**config.mk**
```make
export PLATFORM = asap7
export DESIGN_NAME = decode_stage_flat
export DESIGN_NICKNAME = d
export VERILOG_FILES = /design/src/rtl/decode_stage_if.sv /design/src/rtl/decode_stage.sv /design/src/flat_wrapper.sv
export SDC_FILE = /design/constraint.sdc
export NUM_CORES = 1
export LEC_CHECK = 0
export BUFFER_PORTS_ARGS = -buffer_cell BUFx2_ASAP7_75t_R
export CORE_ASPECT_RATIO = 0.6
export CORE_UTILIZATION = 50
export CORNER = TC
export DETAILED_ROUTE_END_ITERATION = 10
export PLACE_DENSITY_LB_ADDON = 0.15
export SLEW_MARGIN = 20
export SYNTH_ARGS = -nofsm -noshare
export SYNTH_HDL_FRONTEND = slang
export SYNTH_SLANG_ARGS = --single-unit
```
**constraint.sdc**
```tcl
# times in ps, capacitances in fF
create_clock -name clk -period 860 [get_ports clk]
set_clock_uncertainty 10 [all_clocks]
set_input_delay 43 -clock clk [delete_from_list [all_inputs] [get_ports clk]]
set_output_delay 43 -clock clk [all_outputs]
set_load 0.5 [all_outputs]
```
**src/rtl/decode_stage_if.sv**
```systemverilog
// Fetch/regfile/execute bundle around the decode stage.
// The decode stage uses the slave view; the surrounding pipeline uses master.
interface decode_stage_if #(
   parameter int XLEN     = 32,
   parameter int PC_WIDTH = 32
);
   logic                flush;
   logic                in_valid;
   logic                in_ready;
   logic [31:0]         in_instr;
   logic [PC_WIDTH-1:0] in_pc;
   logic [4:0]          rs1_addr;
   logic [4:0]          rs2_addr;
   logic [XLEN-1:0]     rs1_data;
   logic [XLEN-1:0]     rs2_data;
   logic                out_valid;
   logic                out_ready;
   logic [6:0]          out_opcode;
   logic [2:0]          out_funct3;
   logic [6:0]          out_funct7;
   logic [4:0]          out_rd_addr;
   logic                out_rd_we;
   logic                out_illegal;
   logic [PC_WIDTH-1:0] out_pc;
   logic [XLEN-1:0]     out_opd1;
   logic [XLEN-1:0]     out_opd2;
   logic [XLEN-1:0]     out_opd3;
   logic [XLEN-1:0]     out_opd4;

   modport slave (
      input  flush, in_valid, in_instr, in_pc,
      input  rs1_data, rs2_data, out_ready,
      output in_ready, rs1_addr, rs2_addr,
      output out_valid, out_opcode, out_funct3,
      output out_funct7, out_rd_addr, out_rd_we,
      output out_illegal, out_pc,
      output out_opd1, out_opd2, out_opd3, out_opd4
   );

   modport master (
      output flush, in_valid, in_instr, in_pc,
      output rs1_data, rs2_data, out_ready,
      input  in_ready, rs1_addr, rs2_addr,
      input  out_valid, out_opcode, out_funct3,
      input  out_funct7, out_rd_addr, out_rd_we,
      input  out_illegal, out_pc,
      input  out_opd1, out_opd2, out_opd3, out_opd4
   );
endinterface

```
**src/rtl/decode_stage.sv**
```systemverilog
// RV32I/RV64-ready decode stage: regfile read, immediates, ALU operands.
// One output register with valid/ready backpressure, flush and illegal flag.
module decode_stage #(
   parameter int XLEN     = 32,
   parameter int PC_WIDTH = 32
) (
   input logic           clk,
   input logic           rst,
   decode_stage_if.slave b
);
   localparam logic [6:0] OP_R     = 7'b0110011;
   localparam logic [6:0] OP_I     = 7'b0010011;
   localparam logic [6:0] OP_LOAD  = 7'b0000011;
   localparam logic [6:0] OP_JALR  = 7'b1100111;
   localparam logic [6:0] OP_S     = 7'b0100011;
   localparam logic [6:0] OP_B     = 7'b1100011;
   localparam logic [6:0] OP_JAL   = 7'b1101111;
   localparam logic [6:0] OP_LUI   = 7'b0110111;
   localparam logic [6:0] OP_AUIPC = 7'b0010111;

   function automatic logic [XLEN-1:0] sext(
      input logic [31:0] v
   );
      return XLEN'($signed(v));
   endfunction

   logic [31:0]     ins;
   logic [6:0]      opc;
   logic [XLEN-1:0] imm_i, imm_s, imm_b;
   logic [XLEN-1:0] imm_j, imm_u, pc_x;
   logic            use1, use2;
   logic            accept;
   logic            n_we, n_ill;
   logic [XLEN-1:0] n_o1, n_o2, n_o3, n_o4;

   assign ins   = b.in_instr;
   assign opc   = ins[6:0];
   assign pc_x  = XLEN'(b.in_pc);
   assign imm_i = sext({{20{ins[31]}}, ins[31:20]});
   assign imm_s = sext({{20{ins[31]}}, ins[31:25],
                        ins[11:7]});
   assign imm_b = sext({{19{ins[31]}}, ins[31], ins[7],
                        ins[30:25], ins[11:8], 1'b0});
   assign imm_j = sext({{11{ins[31]}}, ins[31],
                        ins[19:12], ins[20],
                        ins[30:21], 1'b0});
   assign imm_u = sext({ins[31:12], 12'b0});

   assign b.in_ready = !b.out_valid || b.out_ready;
   assign accept     = b.in_valid && b.in_ready
                       && !b.flush;

   // Register-file read ports depend only on the opcode.
   always_comb begin
      use1 = 1'b0;
      use2 = 1'b0;
      unique case (opc)
         OP_R, OP_S, OP_B: begin
            use1 = 1'b1;
            use2 = 1'b1;
         end
         OP_I, OP_LOAD, OP_JALR: use1 = 1'b1;
         default: ;
      endcase
   end

   assign b.rs1_addr = use1 ? ins[19:15] : 5'd0;
   assign b.rs2_addr = use2 ? ins[24:20] : 5'd0;

   // Operand selection and destination write enable per format.
   always_comb begin
      n_o1  = '0;
      n_o2  = '0;
      n_o3  = '0;
      n_o4  = '0;
      n_we  = 1'b0;
      n_ill = 1'b0;
      unique case (opc)
         OP_R: begin
            n_o1 = b.rs1_data;
            n_o2 = b.rs2_data;
            n_we = 1'b1;
         end
         OP_I, OP_LOAD, OP_JALR: begin
            n_o1 = b.rs1_data;
            n_o2 = imm_i;
            n_we = 1'b1;
         end
         OP_S: begin
            n_o1 = b.rs1_data;
            n_o2 = imm_s;
            n_o3 = b.rs2_data;
         end
         OP_B: begin
            n_o1 = pc_x;
            n_o2 = imm_b;
            n_o3 = b.rs1_data;
            n_o4 = b.rs2_data;
         end
         OP_JAL: begin
            n_o1 = pc_x;
            n_o2 = imm_j;
            n_we = 1'b1;
         end
         OP_LUI: begin
            n_o1 = imm_u;
            n_we = 1'b1;
         end
         OP_AUIPC: begin
            n_o1 = imm_u;
            n_o2 = pc_x;
            n_we = 1'b1;
         end
         default: n_ill = 1'b1;
      endcase
   end

   // Output register; flush wins over accept and drain.
   always_ff @(posedge clk or posedge rst) begin
      if (rst) begin
         b.out_valid   <= 1'b0;
         b.out_opcode  <= '0;
         b.out_funct3  <= '0;
         b.out_funct7  <= '0;
         b.out_rd_addr <= '0;
         b.out_rd_we   <= 1'b0;
         b.out_illegal <= 1'b0;
         b.out_pc      <= '0;
         b.out_opd1    <= '0;
         b.out_opd2    <= '0;
         b.out_opd3    <= '0;
         b.out_opd4    <= '0;
      end else if (b.flush) begin
         b.out_valid <= 1'b0;
      end else if (accept) begin
         b.out_valid   <= 1'b1;
         b.out_opcode  <= opc;
         b.out_funct3  <= ins[14:12];
         b.out_funct7  <= ins[31:25];
         b.out_rd_addr <= n_we ? ins[11:7] : 5'd0;
         b.out_rd_we   <= n_we;
         b.out_illegal <= n_ill;
         b.out_pc      <= b.in_pc;
         b.out_opd1    <= n_o1;
         b.out_opd2    <= n_o2;
         b.out_opd3    <= n_o3;
         b.out_opd4    <= n_o4;
      end else if (b.out_ready) begin
         b.out_valid <= 1'b0;
      end
   end
endmodule

```
**src/flat_wrapper.sv**
```systemverilog
// flat-port wrapper written by rule: the top's interface ports become plain ports
module decode_stage_flat 
#(
   parameter int XLEN     = 32,
   parameter int PC_WIDTH = 32
)
  (clk, rst, b_flush, b_in_valid, b_in_instr, b_in_pc, b_rs1_data, b_rs2_data, b_out_ready, b_in_ready, b_rs1_addr, b_rs2_addr, b_out_valid, b_out_opcode, b_out_funct3, b_out_funct7, b_out_rd_addr, b_out_rd_we, b_out_illegal, b_out_pc, b_out_opd1, b_out_opd2, b_out_opd3, b_out_opd4);
  decode_stage_if #(.XLEN(XLEN), .PC_WIDTH(PC_WIDTH)) b_i ();
  input logic clk;
  input logic rst;
  input wire logic [$bits(b_i.flush)-1:0] b_flush;
  input wire logic [$bits(b_i.in_valid)-1:0] b_in_valid;
  input wire logic [$bits(b_i.in_instr)-1:0] b_in_instr;
  input wire logic [$bits(b_i.in_pc)-1:0] b_in_pc;
  input wire logic [$bits(b_i.rs1_data)-1:0] b_rs1_data;
  input wire logic [$bits(b_i.rs2_data)-1:0] b_rs2_data;
  input wire logic [$bits(b_i.out_ready)-1:0] b_out_ready;
  output wire logic [$bits(b_i.in_ready)-1:0] b_in_ready;
  output wire logic [$bits(b_i.rs1_addr)-1:0] b_rs1_addr;
  output wire logic [$bits(b_i.rs2_addr)-1:0] b_rs2_addr;
  output wire logic [$bits(b_i.out_valid)-1:0] b_out_valid;
  output wire logic [$bits(b_i.out_opcode)-1:0] b_out_opcode;
  output wire logic [$bits(b_i.out_funct3)-1:0] b_out_funct3;
  output wire logic [$bits(b_i.out_funct7)-1:0] b_out_funct7;
  output wire logic [$bits(b_i.out_rd_addr)-1:0] b_out_rd_addr;
  output wire logic [$bits(b_i.out_rd_we)-1:0] b_out_rd_we;
  output wire logic [$bits(b_i.out_illegal)-1:0] b_out_illegal;
  output wire logic [$bits(b_i.out_pc)-1:0] b_out_pc;
  output wire logic [$bits(b_i.out_opd1)-1:0] b_out_opd1;
  output wire logic [$bits(b_i.out_opd2)-1:0] b_out_opd2;
  output wire logic [$bits(b_i.out_opd3)-1:0] b_out_opd3;
  output wire logic [$bits(b_i.out_opd4)-1:0] b_out_opd4;
  assign b_i.flush = b_flush;
  assign b_i.in_valid = b_in_valid;
  assign b_i.in_instr = b_in_instr;
  assign b_i.in_pc = b_in_pc;
  assign b_i.rs1_data = b_rs1_data;
  assign b_i.rs2_data = b_rs2_data;
  assign b_i.out_ready = b_out_ready;
  assign b_in_ready = b_i.in_ready;
  assign b_rs1_addr = b_i.rs1_addr;
  assign b_rs2_addr = b_i.rs2_addr;
  assign b_out_valid = b_i.out_valid;
  assign b_out_opcode = b_i.out_opcode;
  assign b_out_funct3 = b_i.out_funct3;
  assign b_out_funct7 = b_i.out_funct7;
  assign b_out_rd_addr = b_i.out_rd_addr;
  assign b_out_rd_we = b_i.out_rd_we;
  assign b_out_illegal = b_i.out_illegal;
  assign b_out_pc = b_i.out_pc;
  assign b_out_opd1 = b_i.out_opd1;
  assign b_out_opd2 = b_i.out_opd2;
  assign b_out_opd3 = b_i.out_opd3;
  assign b_out_opd4 = b_i.out_opd4;
  decode_stage #(.XLEN(XLEN), .PC_WIDTH(PC_WIDTH)) u_core (.clk(clk), .rst(rst), .b(b_i));
endmodule
```
* Word-level counts from Yosys, hierarchy flattened
Index checks and enable logic that the tools add are counted.
Word-level totals: logic and storage cells 51, bits of input ports 133, flip-flop bits (word level) 185
Operators by class: bitwise logic cells 1, muxes and demuxes 14, reductions and logical operators 15, equality and inequality tests 9
Operators by type and width (count):
- case mux 32 bit (6 select lines) | 1
- case mux 32 bit (3 select lines) | 1
- case mux 32 bit (2 select lines) | 1
- two-way mux 32 bit | 1
- equality test 7 x 6 -> 1 bit, second input constant | 3
- equality test 7 bit, second input constant | 3
- two-way mux 5 bit | 3
- equality test 7 x 5 -> 1 bit, second input constant | 2
- OR reduction 9 bit | 1
- equality test 7 x 2 -> 1 bit, second input constant | 1
- two-way mux 1 bit | 7
- OR reduction 7 bit | 1
- OR reduction 3 bit | 2
- OR reduction 6 bit | 1
- OR reduction 5 bit | 1
- OR reduction 2 bit | 2
- nonzero test 3 bit | 1
- logical AND 1 bit | 2
- zero test 1 bit | 2
- AND reduction 2 bit | 1
- logical OR 1 bit | 1
- inverter 1 bit | 1

* Depth between registers and ports, before layout
Gate-level depths: netlist (run 1).
depth after elaboration 6, mapped depth 7, gate-level depth less buffers 5

* Worst setup path after synthesis (run 1)
No wires, ideal clock.
path type register to register, start point register, netlist name u_core.b.out_valid, end point register, netlist name u_core.b.out_opd2[20], data arrival time 244.6 ps, cell stages (with the launch flop) 7, path buffers 3, setup slack 577.7 ps, data required time 822.3 ps, library setup time 27.7 ps, cells stage by stage DFFASRHQNx1 NOR2x1 OR3x1 BUFx4f BUFx3 BUFx2 AOI22x1
On the way: longest elaborated chain between the ends 5
Ends and longest elaborated chain:
- zero test 1 bit | RTL line decode_stage.sv:49 | assign b.in_ready = !b.out_valid || b.out_ready;
- logical OR 1 bit | RTL line decode_stage.sv:49
- logical AND 1 bit | RTL line decode_stage.sv:50 | assign accept = b.in_valid && b.in_ready
- logical AND 1 bit | RTL line decode_stage.sv:51 | && !b.flush;
- AND reduction 2 bit (no source line)
Every way passes these cells. A chain may end at the register's enable or synchronous reset.

* Final worst setup path (run 1)
start point register, netlist name u_core.b.out_valid, end point register, netlist name u_core.b.out_opd3[14]
On the way: longest elaborated chain between the ends 5
Ends and longest elaborated chain (RTL line):
- zero test 1 bit | decode_stage.sv:49
- logical OR 1 bit | decode_stage.sv:49
- logical AND 1 bit | decode_stage.sv:50
- logical AND 1 bit | decode_stage.sv:51
- AND reduction 2 bit (no source line)
Every way passes these cells.

==> summary.md, run 1 <==
| Metric | Value |
|---|---|
| CTS tree | `done` |
| Cell variety after synth | `37` |
| Period Utilization, post-route | `0.558` |
| Post-Synthesis Cells | `911` |
| Launch point of the worst hold path | `b_rs1_data[12]` |
| Site Rows | `46` |
| Final wirelength | `4470 um` |
| CTS buffer count | `17` |
| Crit path capture | `u_core.b.out_opd3[14]` |
| Worst min path class | `primary input to flip-flop` |
| FF-to-FF setup slack | `380 ps` |
| Crit path from | `u_core.b.out_valid` |
| F_max | `2080 MHz` |
| R2R cell count | `6` |
| Area of the multi-input gates | `51.8 um^2` |
| # setup viols final | `0` |
| Final Hold Viols | `0` |
| RSZ-0062 raised after global routing | `false` |
| GPL Wtd Cong | `0.605` |
| DR DRC count | `0` |
| Pleak | `146 nW` |
| Cell Area, Synth | `136 um^2` |
| Drt initial violations | `455` |
| Vias per Instance | `7.29` |
| Min Hold Slack | `4.33 ps` |
| Slew headroom | `0.234` |
| Critical path arrival | `552 ps` |
| Most frequent cells in the layout | `BUFx2 (616), INVx1 (191), DFFASRHQNx1 (185), TIEHIx1 (185), OA21x2 (65)` |
| Slew at the pin with the worst max-slew slack | `245 ps` |
| Clk buf depth | `2` |
| Critical Path, Cell by Cell | `NOR2x1 -> OR3x1 -> BUFx10 -> AND2x2 -> AO221x1 -> BUFx2` |
| H-tree levels | `4` |
| Die Y-Extent | `14.8 um` |
| CP endpoint kind | `flip-flop` |
| Critical R2R Launch | `u_core.b.out_valid` |
| Switching power | `0.000176 W` |
| Seq cells post-synth | `185` |
| Clock Latency Late Sink | `89 ps` |
| Detailed-route wire length per cell | `2.52 um` |
| Total GRT Usage | `0.154` |
| Via count | `12900` |
| DP Wirelength | `2940 um` |
| Initial core utilization | `0.515` |
| Post-route ant nets | `0` |
| First-pass GRT wire length | `6480 um` |
| CTS clk-pin slew, worst paths | `17 ps` |
| Sequential power share | `0.390` |
| Register area share after synthesis | `0.516` |
| PortBufs | `328` |
| Layout area overhead | `42.1%` |
| Int Pwr | `0.000419 W` |
| Crit Path Category | `flip-flop to flip-flop` |
| Commonest non-fill, non-tap cell in the layout | `BUFx2` |
| Max rail drop VDD | `1.79 mV` |
| Root Driver | `BUFx4` |
| Maxcap violations | `0` |
| Drt first pass iters | `4` |
| I/O pins | `329` |
| FILL cells | `1245` |
| Synth warn | `1` |
| Vias in the first global route | `11600` |
| CP startpoint kind | `flip-flop` |
| Max-slew violations | `0` |
| Slowest-stage cell, CP | `OR3x1` |
| Die area | `344 um^2` |
| Antenna Cells | `0` |
| GR Overflow Total | `0` |
| Worst path max stage delay | `111 ps` |
| CTS Sinks | `185` |
| Placeable Area | `264 um^2` |
| Number of nets in the layout | `1801` |
| Largest net degree at the start of global routing | `159` |
| CP Data Required Time | `932 ps` |
| Worst Path Max Fanout | `158` |
| PwrDens | `3080 mW/mm^2` |
| Average size of a mapped cell | `0.149 um^2` |
| Status | `finished clean` |
| TNS Setup | `0 ps` |
| Sw frac | `0.296` |
| Reg-to-Reg End | `u_core.b.out_opd3[14]` |
| Min Tclk post-route | `480 ps` |
| Register Area | `70.1 um^2` |
| Die span in x | `23.3 um` |
| Clock power share | `0.359` |
| Share of layout cells above drive strength 1 | `0.503` |
| Comb power frac | `0.252` |
-- what timing repair did --
action / in CTS / in global routing
setup buffers: 0 / 0
resized for setup: 0 / 0
hold endpoints to repair: 258 / 60
hold buffers: 257 / 28
-- cell usage after synthesis, drive strengths merged --
cell | n | share of area
OR2 | 41 | 0.026
OR4 | 2 | 0.0015
OAI21 | 2 | 0.0017
AOI21 | 12 | 0.010
AO32 | 16 | 0.014
NAND2 | 22 | 0.014
AO221 | 45 | 0.048
AND4 | 19 | 0.014
NOR2 | 10 | 0.0069
OA211 | 1 | 0.00086
DFFASRHQN | 185 | 0.52
NOR3 | 1 | 0.0012
TIEHI | 1 | 0.00032
AOI221 | 1 | 0.0015
OAI22 | 5 | 0.0054
AOI22 | 21 | 0.023
AND5 | 2 | 0.0030
AND2 | 51 | 0.034
OA21 | 65 | 0.049
INV | 194 | 0.063
AOI211 | 1 | 0.0013
AO222 | 5 | 0.0064
OR3 | 7 | 0.0045
AND3 | 30 | 0.019
AO21 | 31 | 0.020
BUF | 66 | 0.039
AO22 | 51 | 0.049
OA22 | 24 | 0.026
-- power groups by stage --
| stage | clock network, W | logic [W] | registers (W) |
|---|---|---|---|
| final | 0.000213 | 0.000150 | 0.000232 |
| after global routing | 0.000221 | 0.000157 | 0.000233 |
| after CTS | 0.000214 | 0.000144 | 0.000232 |
| after detailed placement | 0 | 0.000126 | 0.000236 |
| after global placement | 0 | 0.000126 | 0.000236 |
| after floorplan | 0 | 0.0000726 | 0.000236 |
-- sequential cells by signal (all words and copies together), names as in the netlist --
| signal | flops |
|---|---|
| u_core.b.out_opd1 | 32 |
| u_core.b.out_opd2 | 32 |
| u_core.b.out_opd3 | 32 |
| u_core.b.out_opd4 | 32 |
| u_core.b.out_pc | 32 |
| u_core.b.out_funct7 | 7 |
| u_core.b.out_opcode | 7 |
| u_core.b.out_rd_addr | 5 |
| u_core.b.out_funct3 | 3 |
| u_core.b.out_illegal | 1 |
| u_core.b.out_rd_we | 1 |
| u_core.b.out_valid | 1 |
-- how the worst min path moves through the flow --
stage / to / cells after the start
6_report: u_core.b.out_opd3[12] / 4
5_1_grt: u_core.b.out_funct7[2] / 4
4_1_cts: u_core.b.out_opd4[12] / 4
3_5_place_dp: u_core.b.out_opd2[18] / 1
3_3_place_gp: u_core.b.out_opd2[19] / 1
2_1_floorplan: u_core.b.out_opd2[11] / 2
-- logic make-up after synthesis --
kind of cell | after synthesis | share of synthesized area
buf+inv | 260 | 0.102
other cells | 1 | 0.000322
simple gates | 185 | 0.126
flops | 185 | 0.516
compound gates | 280 | 0.256
-- area by class of cell --
type | count | area share
sequential | 185 | 0.363
multi-input combinational | 465 | 0.268
timing repair buffer | 620 | 0.240
inverter | 194 | 0.0443
tie | 185 | 0.0419
clock buffer | 28 | 0.0263
tap | 92 | 0.0139
clock inverter | 4 | 0.00159
-- layer usage --
layer  GRT usage  vias up  part of all wire  routed length [um]
M7             0        -                 0                   0
M3         0.279     1521              0.44                1950
M5        0.0460        0             0.053                 238
M2         0.370     6723              0.32                1420
M1             -     4420                 -                   -
M4        0.0701      259              0.19                 856
M6             0        0                 0                   0
-- critical path: cells and delay by family, from the launching register on --
family / cells / cell delay (ps)
AOI/OAI and AO/OA: 1 / 33
DFF: 1 / 63
buffers and inverters: 2 / 102
and+or+nand+nor: 3 / 192
-- per-stage QoR --
step	total power [W]	setup WS [ps]	area, um^2	instances	util
3_5_place_dp	0.000362	433	166	1454	0.630
6_report	0.000595	380	193	1773	0.732
3_3_place_gp	0.000362	438	166	1452	0.629
2_1_floorplan	0.000309	301	144	1095	-
5_1_grt	0.000610	377	193	1773	0.732
4_1_cts	0.000590	415	190	1743	0.721
(Power assumes the default switching activity.)
==> run 2: changes to the inputs <==
==> constraint.sdc (replaced) <==
# times in ps, capacitances in fF
create_clock -name clk -period 450 [get_ports clk]
set_clock_uncertainty 10 [all_clocks]
set_input_delay 22.5 -clock clk [delete_from_list [all_inputs] [get_ports clk]]
set_output_delay 22.5 -clock clk [all_outputs]
set_load 0.5 [all_outputs]
==> run 2 against run 1 <==
Clock-buffer cell count rose by 2. Sequential share of layout area shrank 2.9 points. Combinational power up 110%. Register-to-register slack worse by 310 ps. Maximum frequency grew 26%. Flip-flop and latch count unchanged. Critical path type unchanged. Non-clock buffer count up 228. Via count is 10% higher.
==> summary.md, run 2 (synthesized netlist as in run 1, its figures left out) <==
| Metric | Value |
|---|---|
| Layout area overhead | `54.3% (was 42.1%)` |
| Post-place setup slack | `112 ps (was 433 ps)` |
| Vias per Instance | `7.11 (was 7.29)` |
| Reg-to-Reg End | `u_core.b.out_opd3[15] (was u_core.b.out_opd3[14])` |
| Int Pwr | `0.000838 W (was 0.000419 W)` |
| Max-slew violations | `0 (unchanged)` |
| F_max | `2630 MHz (was 2080 MHz)` |
| CP Data Required Time | `521 ps (was 932 ps)` |
| Vias in the first global route | `12000 (was 11600)` |
| First-pass GRT wire length | `6540 um (was 6480 um)` |
| Total GRT Usage | `0.156 (was 0.154)` |
| H-tree levels | `4 (unchanged)` |
| Worst min path class | `primary input to flip-flop (unchanged)` |
| Most frequent cells in the layout | `BUFx2 (832), INVx1 (191), DFFASRHQNx1 (185), TIEHIx1 (185), OA21x2 (65) (was BUFx2 (616), INVx1 (191), DFFASRHQNx1 (185), TIEHIx1 (185), OA21x2 (65))` |
| Drt initial violations | `495 (was 455)` |
| GR Overflow Total | `0 (unchanged)` |
| Detailed-route wire length per cell | `2.48 um (was 2.52 um)` |
| Die span in x | `23.3 um (unchanged)` |
| Wire length on M2 | `1400 um (was 1420 um)` |
| GPL Wtd Cong | `0.590 (was 0.605)` |
| Placed cells | `1467 (was 1454)` |
| Largest net degree at the start of global routing | `95 (was 159)` |
| Sequential power share | `0.373 (was 0.390)` |
| CTS buffer count | `17 (unchanged)` |
| Final Hold Viols | `0 (unchanged)` |
| CP startpoint kind | `flip-flop (unchanged)` |
| Clock power share | `0.357 (was 0.359)` |
| DR DRC count | `0 (unchanged)` |
| Number of nets in the layout | `2029 (was 1801)` |
| Drt first pass iters | `6 (was 4)` |
| WHS Endpoint | `u_core.b.out_pc[0] (was u_core.b.out_opd3[12])` |
| Launch point of the worst hold path | `b_in_pc[0] (was b_rs1_data[12])` |
| R2R cell count | `6 (unchanged)` |
| Slew headroom | `0.467 (was 0.234)` |
| Clk buf depth | `2 (unchanged)` |
| Comb power frac | `0.269 (was 0.252)` |
| Commonest non-fill, non-tap cell in the layout | `BUFx2 (unchanged)` |
| Post-CTS sizing | `0 (unchanged)` |
| CTS Sinks | `185 (unchanged)` |
| Root Driver | `BUFx4 (unchanged)` |
| PwrDens | `5680 mW/mm^2 (was 3080 mW/mm^2)` |
| FILL cells | `1138 (was 1245)` |
| I/O pins | `329 (unchanged)` |
| Final core occ | `0.795 (was 0.732)` |
| Slew at the pin with the worst max-slew slack | `171 ps (was 245 ps)` |
| RSZ-0062 raised after global routing | `false (unchanged)` |
| Crit Path Category | `flip-flop to flip-flop (unchanged)` |
| Final wirelength | `4970 um (was 4470 um)` |
| FF-to-FF setup slack | `70 ps (was 380 ps)` |
| Critical path arrival | `451 ps (was 552 ps)` |
| CP endpoint kind | `flip-flop (unchanged)` |
| Sw frac | `0.295 (was 0.296)` |
| Post-Layout Cell Count | `2001 (was 1773)` |
| Placeable Area | `264 um^2 (unchanged)` |
| Via count | `14200 (was 12900)` |
| TNS Setup | `0 ps (unchanged)` |
| Die area | `344 um^2 (unchanged)` |
| Min Tclk post-route | `380 ps (was 480 ps)` |
| Maxcap violations | `0 (unchanged)` |
| Final worst slack | `70.0 ps (was 380 ps)` |
| M3 routed WL | `2330 um (was 1950 um)` |
| Max rail drop VDD | `3.75 mV (was 1.79 mV)` |
| Post-route ant nets | `0 (unchanged)` |
| Clock Latency Late Sink | `88 ps (was 89 ps)` |
| Total power | `0.00119 W (was 0.000595 W)` |
| Top routing layer used | `M6 (was M5)` |
| Worst Path Max Fanout | `57 (was 158)` |
| M4 WL post-DR | `1010 um (was 856 um)` |
| # setup viols final | `0 (unchanged)` |
| PortBufs | `328 (unchanged)` |
| Pleak | `168 nW (was 146 nW)` |
| Status | `finished clean (unchanged)` |
| CTS clk-pin slew, worst paths | `19 ps (was 17 ps)` |
| CTS tree | `done (unchanged)` |
| Worst hold stages | `5 (was 4)` |
| Switching power | `0.000351 W (was 0.000176 W)` |
| Period Utilization, post-route | `0.844 (was 0.558)` |
| Antenna Cells | `0 (unchanged)` |
| Site Rows | `46 (unchanged)` |
| DP Wirelength | `3060 um (was 2940 um)` |
| Number of buffers added for setup after CTS | `0 (unchanged)` |
| Initial core utilization | `0.515 (unchanged)` |
| Critical R2R Launch | `u_core.b.out_valid (unchanged)` |
| Die Y-Extent | `14.8 um (unchanged)` |
| Share of layout cells above drive strength 1 | `0.563 (was 0.503)` |
-- run 2: metrics by stage --
stage | hold slack (ps) | area (um^2)
after detailed placement | 40.4 | 167
after floorplan | 15.8 | 144
after global placement | 40.0 | 167
after CTS | -38.0 | 195
final | 2.32 | 210
after global routing | -1.40 | 210
-- run 2: worst max path at each step --
stage                                   from                    end  slack, ps  depth (start not counted)
after floorplan           u_core.b.out_valid  u_core.b.out_opd2[20]        168                          6
after global placement         b_in_instr[4]   u_core.b.out_opd1[5]        120                          7
after detailed placement       b_in_instr[4]   u_core.b.out_opd1[9]        112                          7
after CTS                 u_core.b.out_valid   u_core.b.out_opd3[3]         93                          8
after global routing      u_core.b.out_valid  u_core.b.out_opd3[21]         80                          9
final                     u_core.b.out_valid  u_core.b.out_opd3[15]         70                          6
-- run 2: worst max-delay path, stage by stage (launching register included) --
cell         delay (ps)
DFFASRHQNx1          66
NOR2x1               25
OR3x1                69
BUFx6f               47
AND2x2               51
AO221x1              32
BUFx2                20
-- run 2: power groups by stage --
| stage | sequential (W) | clock [W] | combinational, W |
|---|---|---|---|
| final | 0.000444 | 0.000425 | 0.000320 |
| after global routing | 0.000446 | 0.000437 | 0.000334 |
| after CTS | 0.000443 | 0.000425 | 0.000284 |
| after detailed placement | 0.000451 | 0 | 0.000244 |
| after global placement | 0.000451 | 0 | 0.000243 |
| after floorplan | 0.000450 | 0 | 0.000139 |
-- run 2: layout make-up --
cell class                      instances  area [um^2]  area share
Tap cell                               92         2.68      0.0128
Sequential cell                       185         70.1       0.335
Clock inverter                          2        0.190    0.000904
Timing Repair Buffer                  848         62.6       0.299
Inverter                              194         8.57      0.0409
Tie cell                              185         8.09      0.0386
Clock buffer                           30         5.48      0.0262
Multi-Input combinational cell        465         51.8       0.247
-- run 2: repair_timing --
action	CTS	global route
setup endpoints to repair	0	0
endpoints found under the hold margin	279	191
hold buffers	304	197
-- run 2: routing by layer --
metal	track usage	vias up
M2	0.365	7360
M3	0.288	1704
M4	0.0716	280
M7	0	-
M5	0.0459	2
M1	-	4876
M6	0	0
==> run 3: changes to the inputs <==
--- a/config.mk
+++ b/config.mk
@@ -7,7 +7,7 @@
 export LEC_CHECK = 0
 export BUFFER_PORTS_ARGS = -buffer_cell BUFx2_ASAP7_75t_R
 export CORE_ASPECT_RATIO = 0.6
-export CORE_UTILIZATION = 50
+export CORE_UTILIZATION = 48
 export CORNER = TC
 export DETAILED_ROUTE_END_ITERATION = 10
 export PLACE_DENSITY_LB_ADDON = 0.15
==> constraint.sdc (replaced) <==
# times in ps, capacitances in fF
create_clock -name clk -period 320 [get_ports clk]
set_clock_uncertainty 10 [all_clocks]
set_input_delay 16 -clock clk [delete_from_list [all_inputs] [get_ports clk]]
set_output_delay 16 -clock clk [all_outputs]
set_load 0.5 [all_outputs]
==> run 3 against run 2 <==
The run now ends with negative setup slack unresolved. Clock-buffer cell count is 2 lower. Non-clock buffer count is 97 lower. Power is 52% higher. Global-route usage is 0.56 points lower. Core utilization is 5.0 points lower. Flip-flop and latch count stayed put. First-iteration DRC count is 23% lower. Sequential power is 41% higher. Die area is 3.7% higher. Critical path type unchanged. Critical endpoint is now u_core.b.out_opd2[9]. Largest cell class unchanged. Largest power group is now the clock network. Highest routed layer is now M5.
==> summary.md, run 3 (synthesized netlist as in run 1, its figures left out) <==
| Metric | Value |
|---|---|
| Most frequent cells in the layout | `BUFx2 (727), INVx1 (191), DFFASRHQNx1 (185), TIEHIx1 (185), OA21x2 (65) (was BUFx2 (832), INVx1 (191), DFFASRHQNx1 (185), TIEHIx1 (185), OA21x2 (65))` |
| Final wirelength | `4690 um (was 4970 um)` |
| Crit path max-delay family | `simple AND/OR/NAND/NOR gates (unchanged)` |
| CTS Sinks | `185 (unchanged)` |
| Slowest-stage cell, CP | `OR3x1 (unchanged)` |
| TNS Setup | `-1460 ps (was 0 ps)` |
| Die area | `356 um^2 (was 344 um^2)` |
| Critical path arrival | `455 ps (was 451 ps)` |
| Detailed-route wire length per cell | `2.46 um (was 2.48 um)` |
| Post-route ant nets | `0 (unchanged)` |
| I/O pins | `329 (unchanged)` |
| CP Data Required Time | `380 ps (was 521 ps)` |
| Final Hold Viols | `0 (unchanged)` |
| Root Driver | `BUFx8 (was BUFx4)` |
| Dpl cell area | `168 um^2 (was 167 um^2)` |
| Via count | `13400 (was 14200)` |
| Vias in the first global route | `11800 (was 12000)` |
| Number of nets in the layout | `1932 (was 2029)` |
| Worst Path Max Fanout | `92 (was 57)` |
| Slew headroom | `0.207 (was 0.467)` |
| Maxcap violations | `0 (unchanged)` |
| PwrDens | `8800 mW/mm^2 (was 5680 mW/mm^2)` |
| Share of layout cells above drive strength 1 | `0.540 (was 0.563)` |
| Period Utilization, post-route | `1.24 (was 0.844)` |
| Total GRT Usage | `0.150 (was 0.156)` |
| Fin area | `205 um^2 (was 210 um^2)` |
| Die Y-Extent | `15.0 um (was 14.8 um)` |
| Clk buf depth | `2 (unchanged)` |
| First-pass GRT wire length | `6620 um (was 6540 um)` |
| Critical R2R Launch | `u_core.b.out_valid (unchanged)` |
| Max-slew violations | `0 (unchanged)` |
| Critical Path, Cell by Cell | `NOR2x1 -> OR3x2 -> BUFx24 -> OR3x1 -> AO32x1 -> BUFx2 (was NOR2x1 -> OR3x1 -> BUFx6f -> AND2x2 -> AO221x1 -> BUFx2)` |
| WP buf/inv | `2 (unchanged)` |
| Number of buffers added for setup after CTS | `0 (unchanged)` |
| M3 routed WL | `2120 um (was 2330 um)` |
| Clock Latency Late Sink | `79 ps (was 88 ps)` |
| GR Overflow Total | `0 (unchanged)` |
| Drt initial violations | `379 (was 495)` |
| CP startpoint kind | `flip-flop (unchanged)` |
| PortBufs | `328 (unchanged)` |
| Final worst slack | `-75.4 ps (was 70.0 ps)` |
| Wire length on M2 | `1460 um (was 1400 um)` |
| Slew at the pin with the worst max-slew slack | `254 ps (was 171 ps)` |
| Total power | `0.00180 W (was 0.00119 W)` |
| Final core occ | `0.746 (was 0.795)` |
| # setup viols final | `57 (was 0)` |
| Initial core utilization | `0.494 (was 0.515)` |
| DR DRC count | `0 (unchanged)` |
| Layout area overhead | `50.9% (was 54.3%)` |
| GPL Wtd Cong | `0.586 (was 0.590)` |
| Placeable Area | `275 um^2 (was 264 um^2)` |
| Status | `complete, but fails checks (was finished clean)` |
| Launch point of the worst hold path | `b_rs2_data[28] (was b_in_pc[0])` |
| Pleak | `164 nW (was 168 nW)` |
| CTS clk-pin slew, worst paths | `14 ps (was 19 ps)` |
| H-tree levels | `4 (unchanged)` |
| Crit Path Category | `flip-flop to flip-flop (unchanged)` |
| Die span in x | `23.7 um (was 23.3 um)` |
| Worst min path class | `primary input to flip-flop (unchanged)` |
| CTS tree | `done (unchanged)` |
| Crit path from | `u_core.b.out_valid (unchanged)` |
| Commonest non-fill, non-tap cell in the layout | `BUFx2 (unchanged)` |
| CTS buffer count | `17 (unchanged)` |
| Drt first pass iters | `4 (was 6)` |
| Failing checks | `negative setup slack` |
| Max rail drop VDD | `6.89 mV (was 3.75 mV)` |
| Vias per Instance | `7.03 (was 7.11)` |
| Largest net degree at the start of global routing | `93 (was 95)` |
| Site Rows | `47 (was 46)` |
| M4 WL post-DR | `867 um (was 1010 um)` |
| Worst path max stage delay | `73 ps (was 69 ps)` |
| F_max | `2530 MHz (was 2630 MHz)` |
| CP endpoint kind | `flip-flop (unchanged)` |
| Post-place setup slack | `27.5 ps (was 112 ps)` |
| Antenna Cells | `0 (unchanged)` |
| Min Tclk post-route | `395 ps (was 380 ps)` |
| DP Wirelength | `3060 um (about the same)` |
==> run 3: cell types whose count changed in the layout (fill, tap and decap cells not counted), moves of 5 or more <==
| cell | before | now |
|---|---|---|
| BUFx10 | 21 | 5 |
| BUFx16f | 0 | 16 |
| BUFx2 | 832 | 727 |
| BUFx6f | 3 | 8 |
==> run 3: what timing repair did <==
item                                    CTS  global route
hold endpoints to repair                239            84
endpoints found under the setup margin    0            45
hold buffers                            302            96
==> run 3: path summary, 6_finish.rpt <==
path	end	slack, ps	depth (start not counted)
max in group asynchronous	u_core.b.out_opcode[6]	223	6
setup reg to reg	u_core.b.out_opd2[9]	-75	6
hold reg to reg	u_core.b.out_rd_addr[2]	47	1
min in group asynchronous	u_core.b.out_opd2[30]	13	6
hold / removal	u_core.b.out_opd2[28]	1	6
setup / recovery	u_core.b.out_opd2[9]	-75	6
==> run 3: final cells by class <==
type | count | area, um^2
sequential | 185 | 70.1
fill | 1332 | 69.9
timing repair buffer | 751 | 56.0
multi-input combinational | 465 | 51.9
inverter | 194 | 8.57
tie | 185 | 8.09
clock buffer | 28 | 7.17
tap | 94 | 2.74
clock inverter | 3 | 0.248
==> run 3: power breakdown <==
part           internal (W)  leakage (nW)  switching, W
clock network      0.000469          11.3      0.000280
registers          0.000594          30.8     0.0000311
logic              0.000228           122      0.000202
total               0.00129           164      0.000513
==> run 3: per-stage QoR <==
stage	cells	hold slack, ps
CTS	1809	-34.9
global route	1905	-0.407
finish	1905	1.24
detailed placement	1476	33.2
global placement	1476	32.8
floorplan	1095	9.34
==> run 3: metal layers <==
metal  part of all wire  up-vias  global-route usage
M7                    0        -                   0
M6                    0        0                   0
M1                    -     4681                   -
M5                0.052        0              0.0491
M3                 0.45     1434               0.275
M2                 0.31     7027               0.350
M4                 0.18      257              0.0696
==> run 3: worst min-delay path: stages <==
cell and delay [ps]:
BUFx2 15, BUFx2 17, BUFx2 20, AND3x1 17, AOI21x1 9, AOI22x1 10
